===== src/rtl/pic_priority_inta_ctrl.sv =====
// Priority resolver, ISR keeper and 8086 two-pulse INTA sequencer for an
// 8259-style interrupt controller. The masked request vector comes from the
// request register. This block returns the serviced level to that stage as a
// one-hot chosen mask plus a one-cycle clear strobe.
module pic_priority_inta_ctrl #(
  parameter int NUM_IR         = 8,
  parameter int SPURIOUS_LEVEL = 7
) (
  input  logic              clk_i,
  input  logic              rst_n_i,
  input  logic [NUM_IR-1:0] irr_i,
  input  logic [NUM_IR-1:0] imr_i,
  input  logic              inta_n_i,
  input  logic [4:0]        icw2_base_i,
  input  logic              aeoi_i,
  input  logic              rot_aeoi_i,
  input  logic              eoi_cmd_i,
  input  logic              eoi_specific_i,
  input  logic              eoi_rotate_i,
  input  logic [2:0]        eoi_level_i,
  output logic              int_out_o,
  output logic [NUM_IR-1:0] isr_o,
  output logic [NUM_IR-1:0] chosen_o,
  output logic              clr_strobe_o,
  output logic [7:0]        vector_out_o,
  output logic              vector_oe_o
);

  typedef enum logic [1:0] {
    IDLE  = 2'd0,
    ACK1  = 2'd1,
    WAIT2 = 2'd2,
    ACK2  = 2'd3
  } state_e;

  localparam logic [NUM_IR-1:0] ONE_HOT_0  = {{(NUM_IR-1){1'b0}}, 1'b1};
  localparam logic [NUM_IR-1:0] SPUR_MASK  = ONE_HOT_0 << SPURIOUS_LEVEL;

  // Registered state
  state_e            state_q;
  logic              inta_n_q;
  logic [NUM_IR-1:0] isr_q, isr_d;
  logic [2:0]        lp_q, lp_d;
  logic [NUM_IR-1:0] chosen_q;
  logic              spurious_q;
  logic              clr_strobe_q;
  logic              int_q;
  logic [7:0]        vector_q;
  logic              vector_oe_q;

  // Combinational resolution results
  logic [NUM_IR-1:0] req;
  logic [2:0]        win_lvl;
  logic [2:0]        isr_top;
  logic              win_valid;
  logic              inta_fall;
  logic              inta_rise;
  logic [2:0]        chosen_lvl;
  logic [NUM_IR-1:0] set_mask;
  logic              aeoi_hit;
  logic [NUM_IR-1:0] aeoi_clr;
  logic [2:0]        eoi_lvl;
  logic              eoi_hit;
  logic [NUM_IR-1:0] eoi_clr;

  // Highest-priority set bit of v when lp is the lowest-priority level.
  // Scanning from the lowest rank upward lets the last hit win.
  function automatic logic [2:0] top_level(input logic [NUM_IR-1:0] v,
                                           input logic [2:0] lp);
    logic [2:0] r;
    logic [2:0] idx;
    r = 3'd0;
    for (int k = NUM_IR - 1; k >= 0; k--) begin
      idx = lp + 3'd1 + 3'(k);
      if (v[idx]) r = idx;
    end
    return r;
  endfunction

  // Rank 0 is the highest priority, rank 7 belongs to lp itself.
  function automatic logic [2:0] rank_of(input logic [2:0] lvl,
                                         input logic [2:0] lp);
    return lvl - lp - 3'd1;
  endfunction

  // Binary level of a one-hot mask.
  function automatic logic [2:0] encode(input logic [NUM_IR-1:0] oh);
    logic [2:0] r;
    r = 3'd0;
    for (int k = 0; k < NUM_IR; k++) begin
      if (oh[k]) r = 3'(k);
    end
    return r;
  endfunction

  // Priority resolution against the in-service register, plus INTA edge detect.
  always_comb begin
    req        = irr_i & ~imr_i;
    win_lvl    = top_level(req, lp_q);
    isr_top    = top_level(isr_q, lp_q);
    win_valid  = (|req) &&
                 ((isr_q == '0) || (rank_of(win_lvl, lp_q) < rank_of(isr_top, lp_q)));
    inta_fall  = inta_n_q & ~inta_n_i;
    inta_rise  = ~inta_n_q & inta_n_i;
    chosen_lvl = encode(chosen_q);
  end

  // Next ISR and priority pointer: set on acknowledge, clear on EOI / AEOI.
  // The EOI looks at the ISR as it was before this edge's set.
  always_comb begin
    set_mask = '0;
    if (state_q == IDLE && inta_fall && win_valid) set_mask = ONE_HOT_0 << win_lvl;

    aeoi_hit = (state_q == ACK2) && inta_rise && aeoi_i && !spurious_q;
    aeoi_clr = aeoi_hit ? chosen_q : '0;

    eoi_lvl  = eoi_specific_i ? eoi_level_i : isr_top;
    eoi_hit  = eoi_cmd_i && (eoi_specific_i ? isr_q[eoi_level_i] : (isr_q != '0));
    eoi_clr  = eoi_hit ? (ONE_HOT_0 << eoi_lvl) : '0;

    isr_d = (isr_q & ~(eoi_clr | aeoi_clr)) | set_mask;

    lp_d = lp_q;
    if (eoi_hit && eoi_rotate_i) begin
      lp_d = eoi_lvl;
    end else if (aeoi_hit && rot_aeoi_i) begin
      lp_d = chosen_lvl;
    end
  end

  // INTA handshake FSM with all CPU-facing and IRR-facing outputs registered.
  always_ff @(posedge clk_i or negedge rst_n_i) begin
    if (!rst_n_i) begin
      state_q      <= IDLE;
      inta_n_q     <= 1'b1;
      isr_q        <= '0;
      lp_q         <= 3'd7;
      chosen_q     <= '0;
      spurious_q   <= 1'b0;
      clr_strobe_q <= 1'b0;
      int_q        <= 1'b0;
      vector_q     <= 8'h00;
      vector_oe_q  <= 1'b0;
    end else begin
      inta_n_q     <= inta_n_i;
      isr_q        <= isr_d;
      lp_q         <= lp_d;
      clr_strobe_q <= 1'b0;
      case (state_q)
        IDLE: begin
          if (inta_fall) begin
            state_q    <= ACK1;
            int_q      <= 1'b0;
            spurious_q <= !win_valid;
            if (win_valid) begin
              chosen_q     <= ONE_HOT_0 << win_lvl;
              clr_strobe_q <= 1'b1;
            end else begin
              chosen_q     <= SPUR_MASK;
            end
          end else begin
            int_q <= win_valid;
          end
        end
        ACK1: begin
          int_q <= 1'b0;
          if (inta_rise) state_q <= WAIT2;
        end
        WAIT2: begin
          int_q <= 1'b0;
          if (inta_fall) begin
            state_q     <= ACK2;
            vector_q    <= {icw2_base_i, chosen_lvl};
            vector_oe_q <= 1'b1;
          end
        end
        ACK2: begin
          int_q <= 1'b0;
          if (inta_rise) begin
            state_q     <= IDLE;
            vector_oe_q <= 1'b0;
            chosen_q    <= '0;
          end
        end
        default: begin
          state_q <= IDLE;
          int_q   <= 1'b0;
        end
      endcase
    end
  end

  assign int_out_o    = int_q;
  assign isr_o        = isr_q;
  assign chosen_o     = chosen_q;
  assign clr_strobe_o = clr_strobe_q;
  assign vector_out_o = vector_q;
  assign vector_oe_o  = vector_oe_q;

endmodule


===== config.mk =====
export PLATFORM = ihp-sg13g2
export DESIGN_NAME = pic_priority_inta_ctrl
export DESIGN_NICKNAME = d
export VERILOG_FILES = /design/src/rtl/pic_priority_inta_ctrl.sv
export SDC_FILE = /design/constraint.sdc
export NUM_CORES = 1
export LEC_CHECK = 0
export ABC_CLOCK_PERIOD_IN_PS = 2600
export BUFFER_PORTS_ARGS = -buffer_cell sg13g2_buf_2
export CAP_MARGIN = 30
export CORE_MARGIN = 35
export CORE_UTILIZATION = 50
export CTS_BUF_LIST = sg13g2_buf_8
export DETAILED_ROUTE_END_ITERATION = 8
export GPL_ROUTABILITY_DRIVEN = 1
export PLACE_DENSITY = 0.83
export SYNTH_ARGS = -nofsm -noshare
export SYNTH_HDL_FRONTEND = slang
export SYNTH_SLANG_ARGS = --single-unit

===== constraint.sdc =====
create_clock -name clk_i -period 2.6 [get_ports clk_i]
set_clock_uncertainty 0.15 [all_clocks]
set_input_delay 0.39 -clock clk_i [delete_from_list [all_inputs] [get_ports clk_i]]
set_output_delay 0.39 -clock clk_i [all_outputs]
set_load 0.005 [all_outputs]

* Word level (Yosys, flattened, before mapping) *
Cells that the tools add are included.

cells by class
  $add $sub $neg = 12
  multiplexer cells = 81
  shift-type cells = 2
  equality and inequality tests = 7
  $lt $le $gt $ge = 10
  reductions and logical operators = 25
  bitwise gates (word level) = 10

operators by type and width
  operator             number
  $mux 3               25
  $bmux 1 s3           17
  $mux 8               6
  $lt 3x4->1 const B   9
  $mux 1               25
  $and 8x8->8          2
  $not 8->8            2
  $or 8x8->8           2
  $pmux 8 s2           1
  $shl 1x3->8 const A  2
  $add 3x3->3 const B  4
  $logic_and 1x1->1    9
  $logic_not 8->1      1
  $mux 2               4
  $ne 2x2->1 const B   4
  $pmux 2 s4           1
  $reduce_bool 8->1    1
  $reduce_or 8->1      1
  $add 3x1->3 const B  2
  $add 3x2->3 const B  2
  $reduce_and 3->1     2
  $reduce_bool 2->1    3
  $sub 3x1->3 const B  2
  $sub 3x3->3          2
  12 further kinds     18

word-level totals
  register bits = 34
  output and inout port bits = 27

* Depth between registers and ports, before layout *
Gate-level depths: netlist of run 1.

  depth after elaboration = 20
  mapped depth = 17

* Least setup slack after synthesis of run 1 *
Ideal clock, no wire load.

  kind = input to register
  from = input port imr_i[7]
  to = register isr_q[2] (netlist: isr_o[2])
  arrival = 2.210 ns
  stages = 15
  setup time = 0.131 ns
  path slack = 0.109 ns
  data required time = 2.319 ns
  cells stage by stage = nand2b_1 > buf_2 > mux4_1 > mux2_2 > mux2_1 > a221oi_1 > or4_1 > buf_8 > a21o_1 > a221oi_1 > a21oi_1 > o21ai_1 > nand2_2 > buf_8 > o21ai_1

on the way
  cells in the longest elaborated chain, start to end = 20
  elaborated cells on any way between the ends = 36
  those cells by class = add/sub (2); order compare (1); shift (1); mux (25); bitwise (3); reduce/logical (4)

RTL lines
  element                       RTL line  source
  start: declaration            12        input logic [NUM_IR-1:0] imr_i,
  $not 8->8 *                   98        req = irr_i & ~imr_i;
  $and 8x8->8 *                 98
  $bmux 1 s3                    75        if (v[idx]) r = idx;
  $mux 1 (implied by the code)  75
  $mux 3 (8 in a row)           75
  $sub 3x3->3                   83        return lvl - lp - 3'd1;
  $sub 3x1->3                   83
  $lt 3x3->1                    102       ((isr_q == '0) || (rank_of(win_lvl, lp_q) < rank_of(isr_top, lp_q)));
  $logic_or 1x1->1              102
  $logic_and 1x1->1             101       win_valid = (|req) &&
  $logic_and 1x1->1             112       if (state_q == IDLE && inta_fall && win_valid) set_mask = ONE_HOT_0 << win_lvl;
  $mux 8 *                      112
  $or 8x8->8 *                  121       isr_d = (isr_q & ~(eoi_clr | aeoi_clr)) | set_mask;
  named net isr_d[2]            42        logic [NUM_IR-1:0] isr_q, isr_d;
  end signal: assignment        146       isr_q <= isr_d;
  end: declaration              42

Mark *: on every way through the listed nets, which the timed path passes. The rest lies on a longest branch. The select of a mux whose other input is x is not followed.
A chain may end at the register's enable or synchronous reset.

* Worst setup path in the final report of run 1 *
  from = input port imr_i[5]
  to = register isr_q[0] (netlist: isr_o[0])

Same word-level chain as after synthesis.

==> results.yml, run 1 <==
detailed_routing:
  dr.pass1.iters: 5
  wirelength_mm: 19.3
  num_vias: 4591
  routedLengthmetal2_mm: 9.64
  wl_metal3_mm: 7.73
  vias_per_cell: 7.16
  wl_metal4_mm: 1.93
  drt-wirelength-per-cell_um: 30.1
  ant_nets: 0
  dr.first_iter.drc_count: 368
  route.detailed.drc: 0
setup_path:
  cp.required_ns: 2.48
  cp-start-kind: "input port"
  criticalPathCategory: "in -> reg"
  path_delay_family: "compound AO/OA/AOI/OAI gates"
  max_stage_delay_ns: 0.25
  worstPathMaxFanout: 5
  path_depth: 14
  end_kind: "flop"
  path_cells: "buf_2 > nand2b_1 > mux4_1 > mux2_2 > mux2_1 > a221oi_1 > or4_1 > a21o_1 > a221oi_1 > a21oi_1 > o21ai_1 > nand2_2 > buf_8 > o21ai_1"
  cp_slowest_cell: "or4_1"
  reg2reg_depth: 14
  path_buf_inv: 2
  arrival_ns: 2.38
timing:
  setup_viol: 0
  relSlewSlack_pct: 82.4
  max_slew.worst_pin.slew_ns: 0.442
  period_minus_slack_ns: 2.51
  hold_viol: 0
  fmax_mhz: 399
  finalCritPeriodShare_pct: 96.4
  drv_fanout: 0
  maxSlewViolCount: 0
clock_tree:
  cts.clk_slew.worst_paths_ns: 0.03
  post_cts_hold_buffer_count: 0
  cts.root.buffer_cell: "buf_8"
  insertion_delay_ns: 0.17
  cts_made_buffers: 9
  cts.sinks: 34
  cts_buffer_depth: 2
  cts_tree: "built"
  htree_levels: 3
worst_hold_path:
  hp-class: "reg -> reg"
  holdPathStages: 2
synth:
  synth-seq-cells: 34
  ys_seq_area_share_pct: 22.6
  synth_warnings: 1
  syn-num-nets: 548
  syn_area_sq_um: 7370
  syn_inst: 516
  synth.avg_cell_area_sq_um: 14.3
  ys_types: 39
finish:
  final_cell_mix: "81 x buf_1, 71 x buf_2, 69 x o21ai_1"
  layout.nets: 669
  fillers: 739
  syn2layout_area_growth_pct: 14.5
  final_common_cell: "buf_1"
  antenna_cells: 0
  regArea_sq_um: 1670
  final_layout_size_suffix_gt1_share_pct: 19.5
  final_cell_area_sq_um: 8430
  multi_input_area_sq_um: 4960
grt:
  grt_use_total_pct: 6.61
  grt_overflow: 0
  grt_antenna_before_repair: 0
  grt_pass1_wl_mm: 28.6
  grt_pass1_vias: 4281
  grt_start_max_net_pins: 9
run_status:
  status: "finished, final reports clean"
floorplanning:
  die-area_sq_um: 36600
  fp.dieH_um: 191
  start_util_pct: 52.0
  io_pins: 59
  die_w_um: 191
  core_area_sq_um: 14200
  rows: 31
  tapCellCount: 0
place:
  dp_hpwl_mm: 15.5
  port_buffers: 58
  gp_congestion: 0.531
  placed_cell_area_sq_um: 7980
flow_run:
  cap_violations: 0
==> logic make-up (layout without fill, tap and decap cells) <==
| family | after synthesis | after routing | synth area share, % |
|---|---|---|---|
| buffers and inverters | 75 | 200 | 10.4 |
| AOI/OAI and AO/OA | 139 | 139 | 19.4 |
| muxes | 61 | 61 | 21.8 |
| xor gates and xnor gates | 5 | 5 | 0.985 |
| DFF | 34 | 34 | 22.6 |
| and+or+nand+nor | 202 | 202 | 24.8 |
==> what timing repair did <==
item                                    in CTS  in global routing
endpoints found under the setup margin       6                 19
setup buffers                                0                 14
pin swaps                                    0                 13
resized for setup                            1                 31
==> Yosys cell counts, drive strengths merged <==
cell type	count	area share [%]
o21ai	69	8.5
buf	52	8.6
nand2	45	4.6
nor2	44	4.3
mux2	36	8.9
dfrbpq	34	23
a21oi	32	4.1
mux4	25	13
inv	23	1.7
nand3	22	2.7
a221oi	19	3.7
nor2b	19	2.8
nand2b	18	2.3
a21o	12	2.1
nor3	11	1.5
and2	10	1.3
nand4	9	1.3
a22oi	7	1.0
nor4	5	0.89
or2	5	0.62
xnor2	5	0.99
nand3b	4	0.69
or3	4	0.69
and3	3	0.52
and4	2	0.39
or4	1	0.20
==> per-stage QoR <==
stage	hold WS [ns]	setup TNS, ns	util [%]	instances	setup WS (ns)
floorplan	0.120	0	-	516	0.109
global placement	0.122	0	56.3	612	0.0537
detailed placement	0.134	-0.241	56.3	612	-0.0397
CTS	0.141	0	58.0	627	0.00996
global route	0.166	-0.159	59.5	641	-0.0409
finish	0.144	0	59.5	641	0.0938
==> path summary, 6_finish.rpt <==
check                                     start              end  slack (ns)
max in group asynchronous               rst_n_i         isr_o[7]        1.35
min in group asynchronous               rst_n_i  vector_out_o[6]        0.25
worst min-delay path            vector_out_o[2]  vector_out_o[2]        0.14
worst max register to register          lp_q[2]         isr_o[0]        0.10
worst max-delay path                   imr_i[5]         isr_o[0]        0.09
worst min register to register  vector_out_o[2]  vector_out_o[2]        0.14
==> worst register-to-register path: cells and delay by family, from the launching register on <==
family	cells	stage delay, ns
AO/OA/AOI/OAI	6	0.71
AND/OR/NAND/NOR	2	0.41
buffers and inverters	3	0.40
multiplexers	2	0.36
flip-flops	1	0.23
XOR/XNOR	1	0.11
==> cell type report <==
| class | count | area share [%] |
|---|---|---|
| Multi-Input combinational cell | 407 | 58.9 |
| Sequential cell | 34 | 19.8 |
| Timing Repair Buffer | 162 | 16.9 |
| Clock buffer | 9 | 2.52 |
| Inverter | 23 | 1.57 |
| Clock inverter | 6 | 0.387 |
==> layer usage <==
metal / track usage (%) / share of wire, % / vias up
Metal2: 17.5 / 50 / 2112
Metal1: - / - / 2166
Metal4: 0.369 / 10 / 0
Metal3: 9.46 / 40 / 313
Metal5: 0 / 0 / -
==> registers in the layout, indices dropped and copies added, names as in the netlist <==
| name | count |
|---|---|
| chosen_o | 8 |
| isr_o | 8 |
| vector_out_o | 8 |
| lp_q | 3 |
| state_q | 2 |
| clr_strobe_o | 1 |
| int_out_o | 1 |
| inta_n_q | 1 |
| spurious_q | 1 |
| vector_oe_o | 1 |
Power of run 1 is left out: the tool's default activity adds up to more than one toggle a clock period on the data nets, which glitch-free logic cannot reach.
==> run 2: changes to the inputs <==
BUFFER_PORTS_ARGS = -buffer_cell sg13g2_buf_4   (was -buffer_cell sg13g2_buf_2)
==> results.yml, run 2 (synthesis gave the netlist of run 1 again) <==
run_status:
  status: "finished with violations"
  violations: "negative setup slack"
clock_tree:
  cts.root.buffer_cell: "buf_8"
  cts_tree: "built"
  htree_levels: 3
  cts_buffer_depth: 2
  post_cts_hold_buffer_count: 0
  cts_made_buffers: 9
  cts.sinks: 34
  cts.clk_slew.worst_paths_ns: 0.03
  insertion_delay_ns: 0.17
detailed_routing:
  wirelength_mm: 20.7
  ant_nets: 0
  route.detailed.drc: 0
  dr.first_iter.drc_count: 469
  num_vias: 4863
  dr.pass1.iters: 5
  vias_per_cell: 7.13
  drt-wirelength-per-cell_um: 30.3
floorplanning:
  fp.dieH_um: 191
  io_pins: 59
  rows: 31
  start_util_pct: 52.0
  die_w_um: 191
  core_area_sq_um: 14200
  tapCellCount: 0
  die-area_sq_um: 36600
grt:
  grt_overflow: 0
  grt_start_max_net_pins: 9
  grt_use_total_pct: 7.10
  grt_pass1_wl_mm: 30.6
  grt_pass1_vias: 4445
  grt_antenna_before_repair: 0
timing:
  period_minus_slack_ns: 2.62
  finalCritPeriodShare_pct: 101
  setup_tns_ns: -0.141
  maxSlewViolCount: 0
  layout_setup_ws_ns: -0.0243
  rsz0062_at_grt: "yes"
  drv_fanout: 0
  relSlewSlack_pct: 84.2
  fmax_mhz: 381
  max_slew.worst_pin.slew_ns: 0.397
  hold_viol: 0
  setup_viol: 12
place:
  gp_congestion: 0.529
  place_inst: 628
  port_buffers: 58
  dp_hpwl_mm: 16.1
  dpl_worst_slack_ns: -0.132
setup_path:
  arrival_ns: 2.51
  end_kind: "flop"
  worstPathMaxFanout: 8
  criticalPathCategory: "reg -> reg"
  cp.required_ns: 2.49
  cp-start-kind: "flop"
finish:
  final_common_cell: "buf_1"
  syn2layout_area_growth_pct: 24.0
  final_layout_size_suffix_gt1_share_pct: 19.4
  antenna_cells: 0
  layout.nets: 710
  final_cell_mix: "116 x buf_1, 69 x o21ai_1, 60 x buf_4"
  fin_cells: 682
flow_run:
  cap_violations: 0
worst_hold_path:
  hp-class: "reg -> reg"
-- run 2: layout make-up --
class,count,area [sq um]
inverters,23,129
fillers,667,5030
multi-input cells,407,4980
flip-flops and latches,34,1670
repair buffers,203,2120
clock inverters,6,32.7
clock buffers,9,212
-- run 2: worst paths after layout --
kind                                       from         endpoint  slack (ns)  cells after the start
worst max-delay path                    lp_q[1]      chosen_o[4]       -0.02                     18
max in group asynchronous               rst_n_i         isr_o[7]        1.48                      3
worst max register to register          lp_q[1]      chosen_o[4]       -0.02                     18
worst min register to register  vector_out_o[2]  vector_out_o[2]        0.16                      2
min in group asynchronous               rst_n_i  vector_out_o[7]        0.26                      1
worst min-delay path            vector_out_o[2]  vector_out_o[2]        0.16                      2
-- run 2: what timing repair did --
item                                    4_1_cts  5_1_grt
setup buffers                                 9       30
resized for setup                             5       23
endpoints found under the setup margin       18       19
pin swaps                                     8       32
cloned                                        0        0
-- run 2: worst max-delay path, cell delays in order, from the launching register on --
cell      delay (ns)
dfrbpq_2        0.20
buf_8           0.09
buf_16          0.08
buf_1           0.09
mux4_1          0.26
mux2_2          0.17
buf_1           0.09
buf_1           0.07
nor2_1          0.09
o21ai_1         0.07
a21o_2          0.21
nand3_1         0.09
buf_1           0.08
and4_1          0.16
a21oi_2         0.07
o21ai_1         0.15
nand2_2         0.16
buf_8           0.12
o21ai_1         0.08
-- run 2: routing by layer --
| layer | GRT usage, % | wire length [um] | part of all wire (%) | up-vias |
|---|---|---|---|---|
| Metal5 | 0 | 54 | 0.26 | - |
| Metal4 | 0.404 | 1940 | 9.4 | 8 |
| Metal3 | 10.3 | 8240 | 40 | 354 |
| Metal2 | 18.6 | 10400 | 50 | 2252 |
| Metal1 | - | - | - | 2249 |
-- run 2: per-stage QoR --
| step | util (%) | hold slack (ns) | instance area [sq um] |
|---|---|---|---|
| 6_report | 64.5 | 0.156 | 9140 |
| 5_1_grt | 64.5 | 0.178 | 9140 |
| 3_3_place_gp | 59.6 | 0.126 | 8440 |
| 3_5_place_dp | 59.6 | 0.140 | 8440 |
| 2_1_floorplan | - | 0.120 | 7370 |
| 4_1_cts | 61.9 | 0.151 | 8780 |
Power of run 2 is left out for the same reason.
==> run 3: changes to the inputs <==
GPL_TIMING_DRIVEN = 0   (was default)
SETUP_SLACK_MARGIN = 0.2   (was default)
==> results.yml, run 3 (synthesis gave the netlist of run 1 again) <==
clock_tree:
  cts_tree: "built"
  cts.sinks: 34
  cts_made_buffers: 9
  htree_levels: 3
  cts.root.buffer_cell: "buf_8"
  cts_buffer_depth: 2
  insertion_delay_ns: 0.17
  post_cts_hold_buffer_count: 0
  cts.clk_slew.worst_paths_ns: 0.03
detailed_routing:
  wl_metal3_mm: 9.46
  vias_per_cell: 7.79
  dr.first_iter.drc_count: 532
  ant_nets: 0
  route.detailed.drc: 0
  dr.pass1.iters: 5
  drt-wirelength-per-cell_um: 35.7
  top_layer: "Metal5"
  num_vias: 5315
  wl_metal4_mm: 3.93
  wirelength_mm: 24.4
  routedLengthmetal2_mm: 10.8
timing:
  hold_viol: 0
  maxSlewViolCount: 0
  max_slew.worst_pin.slew_ns: 0.458
  fmax_mhz: 345
  rsz0062_at_grt: "yes"
  finalCritPeriodShare_pct: 111
  relSlewSlack_pct: 81.7
  setup_viol: 19
  layout_setup_ws_ns: -0.299
  period_minus_slack_ns: 2.90
  drv_fanout: 0
  setup_tns_ns: -4.28
floorplanning:
  fp.dieH_um: 191
  die_w_um: 191
  core_area_sq_um: 14200
  die-area_sq_um: 36600
  start_util_pct: 52.0
  io_pins: 59
  rows: 31
  tapCellCount: 0
setup_path:
  reg2reg_depth: 19
  path_delay_family: "compound AO/OA/AOI/OAI gates"
  arrival_ns: 2.79
  max_stage_delay_ns: 0.22
  worstPathMaxFanout: 5
  path_cells: "buf_16 > nand2b_1 > buf_2 > buf_8 > buf_1 > mux4_1 > nor2_1 > a21oi_2 > nor2b_2 > buf_1 > a221oi_1 > a221oi_1 > a221oi_1 > a21oi_2 > o21ai_1 > buf_1 > buf_2 > buf_1 > nand4_1 > o21ai_1"
  timing.rr.start: "lp_q[1]"
  end_kind: "flop"
  cp_slowest_cell: "mux4_1"
  reg2reg_slack_ns: -0.28
  path_buf_inv: 8
  criticalPathCategory: "in -> reg"
  cp.required_ns: 2.49
  r2r-end: "isr_o[7]"
  cp-start-kind: "input port"
  cp_common_cell: "buf_1"
  path_depth: 20
  crit_start: "imr_i[7]"
  cp-endpoint: "isr_o[7]"
worst_hold_path:
  holdPathStages: 2
  hp-class: "reg -> reg"
run_status:
  status: "finished with violations"
  violations: "negative setup slack"
grt:
  grt_pass1_wl_mm: 33.6
  grt_start_max_net_pins: 9
  grt_use_total_pct: 7.90
  grt_overflow: 0
  grt_antenna_before_repair: 0
  grt_pass1_vias: 4674
finish:
  antenna_cells: 0
  layout.nets: 710
  final_common_cell: "buf_1"
  final_cell_area_sq_um: 9750
  final_cell_mix: "82 x buf_1, 69 x o21ai_1, 66 x buf_4"
  final_layout_size_suffix_gt1_share_pct: 24.6
  syn2layout_area_growth_pct: 32.4
place:
  gp_congestion: 0.533
  dp_hpwl_mm: 16.8
  port_buffers: 56
  placed_cell_area_sq_um: 8470
flow_run:
  cap_violations: 0
==> run 3: area by class of cell <==
class / instances / area, sq um
Sequential cell: 34 / 1670
Inverter: 23 / 129
Timing Repair Buffer: 151 / 2000
Clock inverter: 6 / 32.7
Clock buffer: 9 / 212
Buffer: 52 / 722
Fill cell: 600 / 4420
Multi-Input combinational cell: 407 / 4990
==> run 3: worst register-to-register path: stages (launching register included) <==
cell and delay [ns]:
dfrbpq_2 0.20, buf_16 0.08, buf_8 0.08, buf_8 0.10, mux4_1 0.29, buf_1 0.12, mux2_1 0.15, nor2_1 0.09
nor2b_2 0.05, buf_1 0.10, a221oi_1 0.20, a221oi_1 0.16, a221oi_1 0.22, a21oi_2 0.08, o21ai_1 0.20, buf_1 0.15
buf_2 0.10, buf_1 0.07, nand4_1 0.09, o21ai_1 0.07
==> run 3: how the worst min path moves through the flow <==
stage | startpoint | endpoint | slack [ns]
2_1_floorplan | vector_out_o[0] | vector_out_o[0] | 0.12
3_3_place_gp | vector_out_o[2] | vector_out_o[2] | 0.13
3_5_place_dp | vector_out_o[0] | vector_out_o[0] | 0.14
4_1_cts | vector_out_o[0] | vector_out_o[0] | 0.14
5_1_grt | vector_out_o[0] | vector_out_o[0] | 0.16
6_report | vector_out_o[0] | vector_out_o[0] | 0.15
==> run 3: metal layers <==
layer / global-route usage [%] / vias up
Metal1: - / 2256
Metal2: 20.3 / 2423
Metal3: 11.4 / 595
Metal4: 0.963 / 41
Metal5: 0 / -
==> run 3: metrics by stage <==
step / worst slack [ns] / utilization, % / cells / hold slack, ns
2_1_floorplan: 0.111 / - / 516 / 0.120
5_1_grt: -0.395 / 68.8 / 682 / 0.163
4_1_cts: -0.0544 / 65.8 / 659 / 0.145
3_5_place_dp: -1.14 / 59.8 / 612 / 0.138
3_3_place_gp: -0.292 / 57.7 / 572 / 0.126
6_report: -0.299 / 68.8 / 682 / 0.145
==> run 3: timing repair <==
| item | 4_1_cts | 5_1_grt |
|---|---|---|
| gates resized for setup | 67 | 27 |
| pin swaps | 36 | 26 |
| setup buffers | 32 | 23 |
| endpoints found under the setup margin | 22 | 21 |
Power of run 3 is left out for the same reason.
